File: src/rtl/memory_access.sv
// Memory stage: formats stores, issues one data-bus request at a time, extends loads.
// dataE = {ctl[7:0], dst[4:0], instr[31:0], aluout[63:0], rd[63:0]}, op = ctl[4:0];
// dataM = {ctl[7:0], dst[4:0], instr[31:0], result[63:0], addr[63:0], misalign}.
module memory_access (
  input  logic         clk,
  input  logic         reset,
  input  logic         in_valid,
  output logic         in_ready,
  input  logic [172:0] dataE,
  input  logic         flush,
  output logic         out_valid,
  output logic [173:0] dataM,
  output logic         dreq_valid,
  output logic [63:0]  dreq_addr,
  output logic [2:0]   dreq_size,
  output logic [7:0]   dreq_strobe,
  output logic [63:0]  dreq_data,
  input  logic         dresp_data_ok,
  input  logic [63:0]  dresp_data
);

  localparam logic [4:0] OP_LB  = 5'd1;
  localparam logic [4:0] OP_LH  = 5'd2;
  localparam logic [4:0] OP_LW  = 5'd3;
  localparam logic [4:0] OP_LD  = 5'd4;
  localparam logic [4:0] OP_LBU = 5'd5;
  localparam logic [4:0] OP_LHU = 5'd6;
  localparam logic [4:0] OP_LWU = 5'd7;
  localparam logic [4:0] OP_SB  = 5'd8;
  localparam logic [4:0] OP_SH  = 5'd9;
  localparam logic [4:0] OP_SW  = 5'd10;
  localparam logic [4:0] OP_SD  = 5'd11;

  typedef enum logic [0:0] {IDLE, BUSY} state_t;

  state_t state, state_next;

  logic [7:0]  e_ctl;
  logic [4:0]  e_dst;
  logic [31:0] e_instr;
  logic [63:0] e_aluout;
  logic [63:0] e_rd;
  logic [4:0]  e_op;
  logic [2:0]  e_off;

  assign e_ctl    = dataE[172:165];
  assign e_dst    = dataE[164:160];
  assign e_instr  = dataE[159:128];
  assign e_aluout = dataE[127:64];
  assign e_rd     = dataE[63:0];
  assign e_op     = e_ctl[4:0];
  assign e_off    = e_aluout[2:0];

  logic       e_load;
  logic       e_store;
  logic       e_signed;
  logic [1:0] e_size;
  logic       e_misalign;

  always_comb begin
    e_load   = 1'b0;
    e_store  = 1'b0;
    e_signed = 1'b0;
    e_size   = 2'd0;
    case (e_op)
      OP_LB:   begin e_load = 1'b1;  e_signed = 1'b1; e_size = 2'd0; end
      OP_LH:   begin e_load = 1'b1;  e_signed = 1'b1; e_size = 2'd1; end
      OP_LW:   begin e_load = 1'b1;  e_signed = 1'b1; e_size = 2'd2; end
      OP_LD:   begin e_load = 1'b1;  e_size = 2'd3; end
      OP_LBU:  begin e_load = 1'b1;  e_size = 2'd0; end
      OP_LHU:  begin e_load = 1'b1;  e_size = 2'd1; end
      OP_LWU:  begin e_load = 1'b1;  e_size = 2'd2; end
      OP_SB:   begin e_store = 1'b1; e_size = 2'd0; end
      OP_SH:   begin e_store = 1'b1; e_size = 2'd1; end
      OP_SW:   begin e_store = 1'b1; e_size = 2'd2; end
      OP_SD:   begin e_store = 1'b1; e_size = 2'd3; end
      default: ;
    endcase
  end

  always_comb begin
    e_misalign = 1'b0;
    if (e_load || e_store) begin
      case (e_size)
        2'd1:    e_misalign = e_aluout[0];
        2'd2:    e_misalign = |e_aluout[1:0];
        2'd3:    e_misalign = |e_aluout[2:0];
        default: e_misalign = 1'b0;
      endcase
    end
  end

  logic [7:0]  st_base;
  logic [7:0]  st_strobe;
  logic [63:0] st_data;

  always_comb begin
    case (e_size)
      2'd0:    st_base = 8'h01;
      2'd1:    st_base = 8'h03;
      2'd2:    st_base = 8'h0F;
      default: st_base = 8'hFF;
    endcase
  end

  assign st_strobe = st_base << e_off;
  assign st_data   = e_rd << {e_off, 3'b000};

  // Fields of the in-flight instruction, kept apart from dataM so dataM stays stable while BUSY.
  logic [7:0]  hold_ctl;
  logic [4:0]  hold_dst;
  logic [31:0] hold_instr;
  logic        hold_load;
  logic        hold_signed;
  logic        killed;

  logic [63:0] ld_shift;
  logic [63:0] ld_result;

  assign ld_shift = dresp_data >> {dreq_addr[2:0], 3'b000};

  always_comb begin
    case (dreq_size[1:0])
      2'd0:    ld_result = {{56{hold_signed & ld_shift[7]}},  ld_shift[7:0]};
      2'd1:    ld_result = {{48{hold_signed & ld_shift[15]}}, ld_shift[15:0]};
      2'd2:    ld_result = {{32{hold_signed & ld_shift[31]}}, ld_shift[31:0]};
      default: ld_result = ld_shift;
    endcase
  end

  logic accept;
  logic issue;
  logic finish;

  always_ff @(posedge clk or negedge reset) begin
    if (!reset) state <= IDLE;
    else        state <= state_next;
  end

  always_comb begin
    state_next = state;
    accept     = 1'b0;
    issue      = 1'b0;
    finish     = 1'b0;
    case (state)
      IDLE: begin
        if (in_valid && !flush) begin
          accept = 1'b1;
          if ((e_load || e_store) && !e_misalign) begin
            issue      = 1'b1;
            state_next = BUSY;
          end
        end
      end
      BUSY: begin
        if (dresp_data_ok) begin
          finish     = 1'b1;
          state_next = IDLE;
        end
      end
      default: state_next = IDLE;
    endcase
  end

  assign in_ready = (state == IDLE);

  always_ff @(posedge clk or negedge reset) begin
    if (!reset) begin
      out_valid   <= 1'b0;
      dataM       <= '0;
      dreq_valid  <= 1'b0;
      dreq_addr   <= '0;
      dreq_size   <= '0;
      dreq_strobe <= '0;
      dreq_data   <= '0;
      hold_ctl    <= '0;
      hold_dst    <= '0;
      hold_instr  <= '0;
      hold_load   <= 1'b0;
      hold_signed <= 1'b0;
      killed      <= 1'b0;
    end else begin
      out_valid <= 1'b0;
      if (accept && !issue) begin
        out_valid <= 1'b1;
        dataM     <= {e_ctl, e_dst, e_instr, (e_misalign ? 64'd0 : e_aluout),
                      e_aluout, e_misalign};
      end
      if (issue) begin
        dreq_valid  <= 1'b1;
        dreq_addr   <= e_aluout;
        dreq_size   <= {1'b0, e_size};
        dreq_strobe <= e_store ? st_strobe : 8'h00;
        dreq_data   <= e_store ? st_data : 64'd0;
        hold_ctl    <= e_ctl;
        hold_dst    <= e_dst;
        hold_instr  <= e_instr;
        hold_load   <= e_load;
        hold_signed <= e_signed;
      end
      // A flush arriving with the response still kills the instruction.
      if (finish) begin
        dreq_valid <= 1'b0;
        out_valid  <= !(killed || flush);
        dataM      <= {hold_ctl, hold_dst, hold_instr, (hold_load ? ld_result : 64'd0),
                       dreq_addr, 1'b0};
        killed     <= 1'b0;
      end else if (state == BUSY && flush) begin
        killed <= 1'b1;
      end
    end
  end

endmodule

File: config.mk
export PLATFORM = asap7
export DESIGN_NAME = memory_access
export DESIGN_NICKNAME = d
export VERILOG_FILES = /design/src/rtl/memory_access.sv
export SDC_FILE = /design/constraint.sdc
export NUM_CORES = 1
export LEC_CHECK = 0
export ABC_AREA = 1
export BUFFER_PORTS_ARGS = -buffer_cell BUFx4_ASAP7_75t_R
export CAP_MARGIN = 20
export CORE_MARGIN = 1
export CORE_UTILIZATION = 57
export CORNER = BC
export CTS_CLUSTER_SIZE = 28
export DETAILED_ROUTE_END_ITERATION = 16
export HOLD_SLACK_MARGIN = 10.0
export MAX_ROUTING_LAYER = M5
export PLACE_DENSITY = 0.82
export SYNTH_ARGS = -nofsm -noshare
export SYNTH_HDL_FRONTEND = slang
export SYNTH_SLANG_ARGS = --single-unit
File: constraint.sdc
# times in ps, capacitances in fF
create_clock -name clk -period 310 [get_ports clk]
set_input_delay 31 -clock clk [delete_from_list [all_inputs] [get_ports clk]]
set_output_delay 31 -clock clk [all_outputs]
set_load 0.5 [all_outputs]
# [After elaboration in Yosys (flattened, before gate mapping)]
# Index checks and enable logic that the tools add are counted.
[word_totals] reg_bits=363 latchBits=0 ramBits=0 romBits=0 input_bits=242 out_inout_bits=316 word_cells=89 mem_count=0
[classes] n_addsub=0 mul=0 n_div=0 order_cmp=0 eq_ne=16 shifts=3 muxes=29 n_bitwise=4 n_reduce_logical=23
[ops] cell="174-bit 2-to-1 mux" count=2
[ops] cell="64-bit 2-to-1 mux" count=3
[ops] cell="64-bit case mux with 3 select lines" count=1
[ops] cell="64-bit by 6-bit left shift with 64-bit output" count=1
[ops] cell="64-bit by 6-bit right shift with 64-bit output" count=1
[ops] cell="8-bit case mux with 3 select lines" count=1
[ops] cell="5-bit by 3-bit equality test with 1-bit output (second input constant)" count=4
[ops] cell="5-bit by 4-bit equality test with 1-bit output (second input constant)" count=4
[ops] cell="1-bit 2-to-1 mux" count=18
[ops] cell="3-bit OR reduction" count=4
[ops] cell="5-bit by 2-bit equality test with 1-bit output (second input constant)" count=2
[ops] cell="8-bit 2-to-1 mux" count=1
[ops] cell="8-bit by 3-bit left shift with 8-bit output" count=1
[ops] cell="7-bit OR reduction" count=1
[ops] cell="2-bit equality test (second input constant)" count=3
[ops] cell="2-bit case mux with 3 select lines" count=1
[ops] cell="2-bit nonzero test" count=3
[ops] cell="5-bit by 1-bit equality test with 1-bit output (second input constant)" count=1
[ops] cell="2-bit by 1-bit equality test with 1-bit output (second input constant)" count=2
[ops] cell="1-bit logical AND" count=4
[ops] cell="1-bit logical NOT" count=4
[ops] cell="2-bit logical NOT" count=2
[ops] cell="2-bit OR reduction" count=2
[ops] cell="4-bit OR reduction" count=1
[ops] cell="other kinds (5)" count=8

# [Depth between registers and ports, before layout]
# Gate-level depths: netlist of the first run.
[logic_depth] word_depth=15 depth_mapped=12 ltp_nobuf=10

# [Least setup slack after synthesis of the first run]
# OpenSTA, ideal clock, no wires.
[synth_path] path_kind="flip-flop to flip-flop" from="reg dreq_size[1]" to="reg dataM[100]" setup_time_ps=15.2 arrival_time_ps=242.0 required_ps=294.8 path_slack_ps=52.8 stages_incl_launch_ff=12 path_buffers=4 synth_period_minus_slack_ps=257.2 path_cell_list="DFFASRHQNx1 BUFx3 AND2x2 BUFx2 NAND2x1 AOI21x1 BUFx3 OAI21x1 NAND2x1 BUFx3 OAI21x1 AOI21x1"
[synth_between] elab_chain_cells=4 word_cells_on_any_way=6 cone_classes="2 x eq/ne; 3 x mux; 1 x reduce/logical"
[synth_lines] element="start: declaration" line_no="15" source="output logic [2:0] dreq_size,"
[synth_lines] element="start signal: assignment" line_no="192" source="dreq_size <= {1'b0, e_size};"
[synth_lines] element="2-bit equality test, or another cell as far along" line_no="123" source="case (dreq_size[1:0])"
[synth_lines] element="64-bit case mux with 3 select lines (*)" line_no="123"
[synth_lines] element="64-bit 2-to-1 mux (*)" line_no="205" source="dataM <= {hold_ctl, hold_dst, hold_instr, (hold_load ? ld_result : 64'd0),"
[synth_lines] element="174-bit 2-to-1 mux (*)" line_no="202" source="if (finish) begin"
[synth_lines] element="end signal: assignment" line_no="186" source="dataM <= {e_ctl, e_dst, e_instr, (e_misalign ? 64'd0 : e_aluout),"
[synth_lines] element="end signal: assignment" line_no="205"
[synth_lines] element="end: declaration" line_no="12" source="output logic [173:0] dataM,"
# Mark *: on every way between the ends. The rest lies on a longest branch, timed or not.
# A chain may end at the register's enable or synchronous reset.

# [Worst setup path after layout of the first run]
[layout_path] from="in dataE[168]" to="reg dataM[1]"
[layout_between] elab_chain_cells=14 word_cells_on_any_way=33 cone_classes="14 x eq/ne; 8 x mux; 11 x reduce/logical"
[layout_lines] element="start: declaration" line_no="9" source="input logic [172:0] dataE,"
[layout_lines] element="5-bit by 4-bit equality test with 1-bit output, or another cell as far along" line_no="65" source="case (e_op)"
[layout_lines] element="3-bit OR reduction (no source line) / 2-bit OR reduction (equally long branches)"
[layout_lines] element="2-bit case mux with 3 select lines" line_no="65"
[layout_lines] element="2-bit equality test / 2-bit by 1-bit equality test with 1-bit output (equally long branches)" line_no="84" source="case (e_size)"
[layout_lines] element="1-bit case mux with 3 select lines" line_no="84"
[layout_lines] element="1-bit 2-to-1 mux" line_no="83" source="if (e_load || e_store) begin"
[layout_lines] element="1-bit logical NOT" line_no="149" source="if ((e_load || e_store) && !e_misalign) begin"
[layout_lines] element="1-bit logical AND (*)" line_no="149"
[layout_lines] element="1-bit 2-to-1 mux (*)" line_no="149"
[layout_lines] element="1-bit 2-to-1 mux (*)" line_no="147" source="if (in_valid && !flush) begin"
[layout_lines] element="1-bit 2-to-1 mux (*)" line_no="145" source="case (state)"
[layout_lines] element="1-bit logical NOT (*)" line_no="184" source="if (accept && !issue) begin"
[layout_lines] element="1-bit logical AND (*)" line_no="184"
[layout_lines] element="2-bit nonzero test (no source line) (*)"
# Marks and branches as above.

==> results.json, run 1 <==
{
  "crit_top_cell": "BUFx2",
  "cts-hold-fix-buffers": 331,
  "die_x_um": 26.8,
  "end_kind": "register",
  "maxCapViolCount": 0,
  "dp_hpwl_um": 7390,
  "synth_cells": 2824,
  "max_stage_delay_ps": 40,
  "clock-sinks": 363,
  "fin_crit_ps": 299,
  "criticalPathCategory": "input port to register",
  "wl_per_cell_um": 2.41,
  "drv_slew": 0,
  "arrival_ps": 351,
  "power_mw": 6.61,
  "core_um2": 608,
  "fmax_mhz": 3350,
  "hold_path.class": "input port to register",
  "postRouteAntennaNets": 0,
  "setup_viol": 0,
  "dpl_cell_area_um2": 422,
  "wl_um": 10000,
  "dieArea_um2": 718,
  "hold_viol": 0,
  "reg2reg_depth": 5,
  "final_area_um2": 454,
  "critPathBufInv": 6,
  "cts_tree": "built",
  "ys_seq_area_frac": 0.393,
  "start_kind": "input port",
  "post-cts-setup-buffers": 0,
  "grt_pass1_wl_um": 15300,
  "synth_cell_types": 28,
  "n_fill_cell": 2918,
  "clk_path_buf_depth": 3,
  "synth_flop_cell": "DFFASRHQNx1",
  "num_io_pins": 558,
  "tightest_slew_ps": 265,
  "ys_warn_count": 1,
  "whs_path_depth": 6,
  "path_cells": "BUFx2, BUFx2, BUFx4, BUFx2, INVx1, NOR3x1, NAND2x1, AOI21x1, NOR2x1, NAND2x2, OAI21x1, BUFx24, OA21x2, NAND2x1",
  "crit_required_ps": 362,
  "dieHeight_um": 26.8,
  "grt_max_degree": 89,
  "skew_ps": 8.26,
  "path_delay_family": "buffers and inverters",
  "grt_overflow": 0,
  "slew_headroom": 0.172,
  "critPathMaxFanout": 88,
  "dp_cells": 3800,
  "fin_cells": 4165,
  "clock_latency_ps": 75,
  "layout_common_cells": "BUFx4 (555), NAND2x1 (497), INVx1 (446), DFFASRHQNx1 (363), TIEHIx1 (363)",
  "cpMaxStageDelayCell": "OA21x2",
  "antenna_cells": 0,
  "place.gp.congestion": 0.694,
  "vdd_drop_max_mv": 5.99,
  "cts_buffers": 20,
  "power.density_mw_per_mm2": 14500,
  "vias": 29900,
  "dr.pass1.iters": 6,
  "drtIter0Drc": 659,
  "htree_levels": 1,
  "grtUsageTotal": 0.214,
  "clk_pin_slew_ps": 24,
  "m4_length_um": 1550,
  "io_buffers": 556,
  "clockRootBuffer": "BUFx8",
  "syn2layout_area_growth_pct": 29.7,
  "fin_crit_sh": 0.963,
  "viasPerCell": 7.19,
  "async_reset_ff_frac": 1.00,
  "drive_above_1_share": 0.317,
  "cp.depth": 14,
  "m3_length_um": 4770,
  "power_leakage_nw": 238,
  "start_util": 0.577,
  "status": "finished, final reports clean",
  "drt-m2-wl_um": 3330,
  "syn_area_um2": 350,
  "grt_pass1_vias": 27100,
  "avgSynthCellArea_um2": 0.124,
  "rsz0062_at_grt": "false",
  "final_nets": 4213,
  "layout_commonest_cell": "BUFx4",
  "setup_tns_ps": 0,
  "remaining_drc_errors": 0,
  "rows": 91,
  "synth_seq_cells": 363
}
==> path summary, 6_finish.rpt <==
| check | from | endpoint | slack (ps) |
|---|---|---|---|
| hold reg to reg | dreq_data[16] | dreq_data[16] | 38 |
| setup / recovery | dataE[168] | dataM[1] | 11 |
| max in group asynchronous | reset | dataM[10] | 203 |
| hold / removal | dataE[75] | dreq_addr[11] | 11 |
| setup reg to reg | state | dataM[1] | 13 |
| min in group asynchronous | reset | dataM[35] | 19 |
==> layer usage <==
layer | part of all wire | global-route usage | vias up
M1 | - | - | 10800
M2 | 0.33 | 0.393 | 16100
M3 | 0.48 | 0.324 | 2606
M4 | 0.15 | 0.0529 | 412
M5 | 0.040 | 0.0390 | 0
M6 | 0 | - | 0
M7 | 0 | - | -
==> stage by stage <==
stage | util | hold WS (ps) | worst slack, ps
3_5_place_dp | 0.694 | 35.6 | 20.0
4_1_cts | 0.748 | 10.0 | 13.1
6_report | 0.748 | 11.3 | 11.5
5_1_grt | 0.748 | 10.3 | 4.34
2_1_floorplan | - | 14.1 | 52.8
3_3_place_gp | 0.694 | 36.4 | 31.0
==> power by group <==
group          switching, mW  total, mW  internal, mW
sequential             0.232       2.28          2.04
clock                  0.642       1.33         0.686
combinational           1.50       3.00          1.50
total                   2.38       6.61          4.23
==> synth_stat cells (25+ instances only) <==
master,number,area (um2)
OAI21x1,225,26.2
NOR2x1,282,24.7
DFFASRHQNx1,363,138
NAND2x1,499,43.7
AOI21x1,144,16.8
AOI22x1,25,3.65
NOR3x1,37,5.93
OA21x2,175,17.9
INVx1,449,19.6
BUFx2,175,12.8
AND2x2,69,6.04
AO21x1,285,24.9
==> kinds of logic after synthesis <==
group,after synthesis,synth area share
and+or+nand+nor,919,0.238
other,2,0.000250
DFF,363,0.393
AOI/OAI and AO/OA,891,0.270
buffers and inverters,649,0.0990
==> flip-flops by register name, summed over array words and instances, names as in the netlist <==
signal / count
dataM: 174
dreq_addr: 64
dreq_data: 64
hold_instr: 32
dreq_strobe: 8
hold_ctl: 8
hold_dst: 5
dreq_size: 2
dreq_valid: 1
hold_load: 1
hold_signed: 1
killed: 1
out_valid: 1
state: 1
==> cell type report <==
type                    count  area (um2)  area share
clock inverters             5       0.700     0.00154
multi-input cells        1810         178       0.393
repair buffers            962        89.1       0.196
inverters                 450        19.8      0.0435
well taps                 182        5.31      0.0117
flip-flops and latches    363         138       0.303
tie cells                 364        15.9      0.0350
clock buffers              29        7.51      0.0165
==> tightest hold or removal path: stages <==
cell and delay [ps]:
BUFx2 11, BUFx4 17, BUFx2 13, INVx1 8
NOR2x1 9, AO21x1 13
Note: power is estimated with default switching activity, not from simulation.
==> inputs of run 2 (changes only) <==
- CORE_UTILIZATION: 57 -> 58
- CTS_BUF_LIST: default -> BUFx4_ASAP7_75t_R BUFx8_ASAP7_75t_R
- PLACE_DENSITY: 0.82 -> 0.83
==> results.json, run 2 (synthesis gave the netlist of run 1 again) <==
{
  "hold_path.class": "input port to register",
  "max_stage_delay_ps": 63,
  "rsz0062_at_grt": "false",
  "die_x_um": 26.6,
  "grt_overflow": 0,
  "fin_crit_sh": 0.934,
  "fmax_mhz": 3450,
  "r2r_start": "dreq_addr[2]",
  "layout_common_cells": "BUFx4 (567), NAND2x1 (497), INVx1 (446), DFFASRHQNx1 (363), TIEHIx1 (363)",
  "crit_required_ps": 279,
  "start_util": 0.588,
  "dieArea_um2": 707,
  "cpMaxStageDelayCell": "DFFASRHQNx1",
  "clock_latency_ps": 66,
  "status": "finished, final reports clean",
  "clock-sinks": 363,
  "critPathMaxFanout": 36,
  "p_int_mw": 4.41,
  "core_um2": 596,
  "grt_max_degree": 89,
  "grt_pass1_wl_um": 15100,
  "grt_pass1_vias": 27200,
  "critPathLaunch": "dreq_addr[2]",
  "drtIter0Drc": 858,
  "critPathBufInv": 3,
  "setup_viol": 0,
  "start_kind": "register",
  "largestRegisters": "dataM x174, dreq_addr x64, dreq_data x64",
  "dieHeight_um": 26.6,
  "tightest_slew_ps": 270,
  "hold_viol": 0,
  "fin_crit_ps": 289,
  "combPwrFrac": 0.442,
  "wl_um": 10100,
  "clk_path_buf_depth": 3,
  "rows": 90,
  "io_buffers": 556,
  "maxCapViolCount": 0,
  "arrival_ps": 258,
  "vias": 30100,
  "grtUsageTotal": 0.219,
  "dr.pass1.iters": 4,
  "remaining_drc_errors": 0,
  "place.gp.congestion": 0.717,
  "final_nets": 4213,
  "drive_above_1_share": 0.320,
  "criticalPathCategory": "register to primary output",
  "syn2layout_area_growth_pct": 30.2,
  "power.density_mw_per_mm2": 14900,
  "viasPerCell": 7.20,
  "htree_levels": 2,
  "clockRootBuffer": "BUFx8",
  "num_io_pins": 558,
  "dp_hpwl_um": 7390,
  "largest_reg_flops": 174,
  "power_mw": 6.81,
  "slew_headroom": 0.155,
  "antenna_cells": 0,
  "p_sw_frac": 0.352,
  "skew_ps": 4.74,
  "vdd_drop_max_mv": 5.23,
  "path_cells": "INVx1, BUFx3, BUFx4",
  "wl_per_cell_um": 2.40,
  "power_leakage_nw": 240,
  "holdCritStartpoint": "dataE[58]",
  "clkPwrFrac": 0.224,
  "end_kind": "primary output",
  "switchingPower_mw": 2.40,
  "cts_tree": "built",
  "path_delay_family": "buffers and inverters",
  "top_register": "dataM",
  "p_seq_frac": 0.334,
  "postRouteAntennaNets": 0,
  "cts_buffers": 43,
  "setup_tns_ps": 0,
  "drv_slew": 0,
  "clk_pin_slew_ps": 12,
  "cts_resized": 0,
  "layout_commonest_cell": "BUFx4"
}
## run 2: cell types whose count changed in the layout (fill, tap and decap cells not counted)
cell          previous run  this run
BUFx2                  333       303
BUFx12                   2         0
INVx3                    4         7
INVx2                    2         7
INVx5                    2         0
BUFx16f                 18         0
BUFx8                    8        53
INVx4                    0         2
BUFx6f                  20        33
CKINVDCx6p67             1         0
BUFx4                  555       567
BUFx3                   54        46
## run 2: worst paths after layout
path                                  to  slack [ps]  depth (start not counted)
hold reg to reg               dataM[143]          38                          1
max in group asynchronous      dataM[94]         194                          5
setup reg to reg              dataM[103]          26                          7
hold / removal             dreq_data[58]          14                          5
setup / recovery            dreq_addr[2]          21                          3
min in group asynchronous   dreq_addr[9]          19                          4
## run 2: stage by stage
| stage | util | hold slack, ps | instance area (um2) | std cells | worst slack [ps] |
|---|---|---|---|---|---|
| after floorplan | - | 14.1 | 366 | 3186 | 52.8 |
| after global placement | 0.710 | 36.2 | 423 | 3803 | 34.6 |
| after detailed placement | 0.710 | 35.5 | 423 | 3803 | 31.6 |
| after CTS | 0.766 | 10.0 | 456 | 4182 | 24.9 |
| after global routing | 0.766 | 10.5 | 456 | 4182 | 17.2 |
| final | 0.766 | 13.6 | 456 | 4182 | 20.5 |
## run 2: power groups by stage
stage	Sequential, mW	Clock, mW	Combinational [mW]
5_1_grt	2.29	1.58	3.12
3_3_place_gp	2.30	0	2.82
3_5_place_dp	2.30	0	2.84
4_1_cts	2.27	1.52	2.98
2_1_floorplan	2.27	0	1.81
6_report	2.27	1.53	3.01
## run 2: cell type report
class                      instances  area (um2)
multi-input combinational       1810         178
inverter                         450        19.8
clock inverter                    12       0.831
tie                              364        15.9
sequential                       363         138
tap                              180        5.25
timing repair buffer             939        88.2
clock buffer                      64        10.3
fill                            2854         139
## run 2: repair_timing
item	CTS	global route
hold buffers	303	0
endpoints found under the setup margin	0	0
setup buffers	0	0
endpoints found under the hold margin	334	0
## run 2: metal layers
layer,vias up,wire (um),global-route usage,share of wire
M5,0,462,0.0456,0.046
M4,431,1730,0.0643,0.17
M1,10800,-,-,-
M6,0,0,-,0
M2,16000,3110,0.388,0.31
M3,2828,4750,0.330,0.47
M7,-,0,-,0
## run 2: tightest hold or removal path, cell delays in order
cell     delay, ps
BUFx4           16
AOI22x1          8
OAI21x1          6
AO22x1          15
OA21x2          16
==> inputs of run 3 (changes only) <==
- CORE_UTILIZATION: 58 -> 60
- PLACE_DENSITY: 0.83 -> 0.86
- RECOVER_POWER: default -> 50
- clock period: 310 -> 339 ps (I/O delays scaled with it)
==> results.json, run 3 (synthesis gave the netlist of run 1 again) <==
{
  "status": "finished, final reports clean",
  "path_delay_family": "buffers and inverters",
  "dieArea_um2": 685,
  "p_seq_frac": 0.335,
  "layout_common_cells": "BUFx4 (569), NAND2x1 (497), INVx1 (446), DFFASRHQNx1 (363), TIEHIx1 (363)",
  "post-cts-setup-buffers": 0,
  "final_nets": 4145,
  "fin_crit_ps": 297,
  "clock-sinks": 363,
  "clockRootBuffer": "BUFx8",
  "clk_path_buf_depth": 3,
  "clkPwrFrac": 0.228,
  "rsz0062_at_grt": "false",
  "setup_viol": 0,
  "fmax_mhz": 3370,
  "largestRegisters": "dataM x174, dreq_addr x64, dreq_data x64",
  "combPwrFrac": 0.437,
  "wl_per_cell_um": 2.45,
  "cts_tree": "built",
  "power_mw": 6.23,
  "num_io_pins": 558,
  "vdd_drop_max_mv": 4.23,
  "arrival_ps": 263,
  "grt_pass1_wl_um": 15100,
  "hold_viol": 0,
  "path_cells": "INVx1, BUFx3, BUFx4",
  "viasPerCell": 7.27,
  "skew_ps": 3.88,
  "cpMaxStageDelayCell": "DFFASRHQNx1",
  "cts_resized": 0,
  "start_util": 0.604,
  "hold_path.class": "input port to register",
  "criticalPathCategory": "register to primary output",
  "grt_max_degree": 87,
  "max_stage_delay_ps": 63,
  "dp_hpwl_um": 7400,
  "p_int_mw": 4.05,
  "switchingPower_mw": 2.17,
  "grtUsageTotal": 0.228,
  "dpl_cell_area_um2": 422,
  "core_um2": 580,
  "layout_commonest_cell": "BUFx4",
  "power_leakage_nw": 236,
  "p_sw_frac": 0.349,
  "wl_um": 10100,
  "grt_pass1_vias": 27100,
  "drtIter0Drc": 823,
  "tightest_slew_ps": 311,
  "die_x_um": 26.2,
  "postRouteAntennaNets": 0,
  "power.density_mw_per_mm2": 13800,
  "crit_required_ps": 305,
  "antenna_cells": 0,
  "grt_overflow": 0,
  "slew_headroom": 0.0276,
  "dr.pass1.iters": 5,
  "syn2layout_area_growth_pct": 28.5,
  "vias": 29900,
  "top_register": "dataM",
  "critPathBufInv": 3,
  "critPathMaxFanout": 34,
  "clock_latency_ps": 66,
  "start_kind": "register",
  "fin_crit_sh": 0.875,
  "htree_levels": 2,
  "n_fill_cell": 2645,
  "place.gp.congestion": 0.714,
  "end_kind": "primary output",
  "maxCapViolCount": 0,
  "final_area_um2": 450,
  "drive_above_1_share": 0.308,
  "remaining_drc_errors": 0,
  "rows": 89,
  "io_buffers": 556,
  "dieHeight_um": 26.2,
  "drv_slew": 0,
  "clk_pin_slew_ps": 13,
  "largest_reg_flops": 174,
  "setup_tns_ps": 0,
  "cts_buffers": 43
}
run 3: path summary, 6_finish.rpt:
check                              from      endpoint  slack, ps  cells past startpoint
max                        dreq_addr[2]  dreq_addr[2]         42                      3
min                            in_valid      dataM[0]         13                      4
max reg2reg                       state    dataM[140]         47                      7
min reg2reg                  dataM[139]    dataM[139]         38                      1
max in group asynchronous         reset  dreq_size[1]        137                      5
min in group asynchronous         reset  dreq_addr[2]         49                      4
run 3: area by class of cell:
cell class | instances | area (um2) | share of cell area
Multi-Input combinational cell | 1810 | 178 | 0.396
Timing Repair Buffer | 871 | 82.2 | 0.182
Clock inverter | 4 | 0.306 | 0.000680
Tie cell | 364 | 15.9 | 0.0354
Inverter | 450 | 19.8 | 0.0439
Tap cell | 178 | 5.19 | 0.0115
Sequential cell | 363 | 138 | 0.306
Clock buffer | 69 | 11.1 | 0.0245
run 3: repair_timing:
item | 4_1_cts | 5_1_grt
hold endpoints to repair | 278 | 9
hold buffers | 231 | 9
setup endpoints to repair | 0 | 0
run 3: worst reg2reg max path, stage by stage (launching register included):
cell	delay, ps
DFFASRHQNx1	65
NOR2x2	21
INVx3	15
BUFx6f	29
NOR2x1	109
AO21x1	22
NAND2x1	13
OAI21x1	11
run 3: per-layer routing:
layer / track usage / part of all wire / routed length, um / up-vias
M1: - / - / - / 10700
M2: 0.396 / 0.30 / 3020 / 15900
M3: 0.349 / 0.48 / 4830 / 2849
M4: 0.0681 / 0.17 / 1740 / 411
M5: 0.0485 / 0.049 / 495 / 0
M6: - / 0 / 0 / 0
M7: - / 0 / 0 / -
run 3: per-stage QoR:
stage	hold slack, ps	std cells	utilization	setup WS (ps)
after floorplan	17.0	3186	-	81.8
after global placement	37.8	3796	0.727	54.3
after detailed placement	37.4	3796	0.727	49.3
after CTS	10.0	4100	0.776	42.0
after global routing	8.93	4109	0.776	32.3
final	12.6	4109	0.776	42.3
run 3: power groups by stage:
| stage | clock [mW] | sequential (mW) | combinational, mW |
|---|---|---|---|
| 6_report | 1.42 | 2.09 | 2.72 |
| 5_1_grt | 1.47 | 2.10 | 2.81 |
| 4_1_cts | 1.42 | 2.08 | 2.68 |
| 3_5_place_dp | 0 | 2.11 | 2.59 |
| 3_3_place_gp | 0 | 2.10 | 2.56 |
| 2_1_floorplan | 0 | 2.08 | 1.66 |
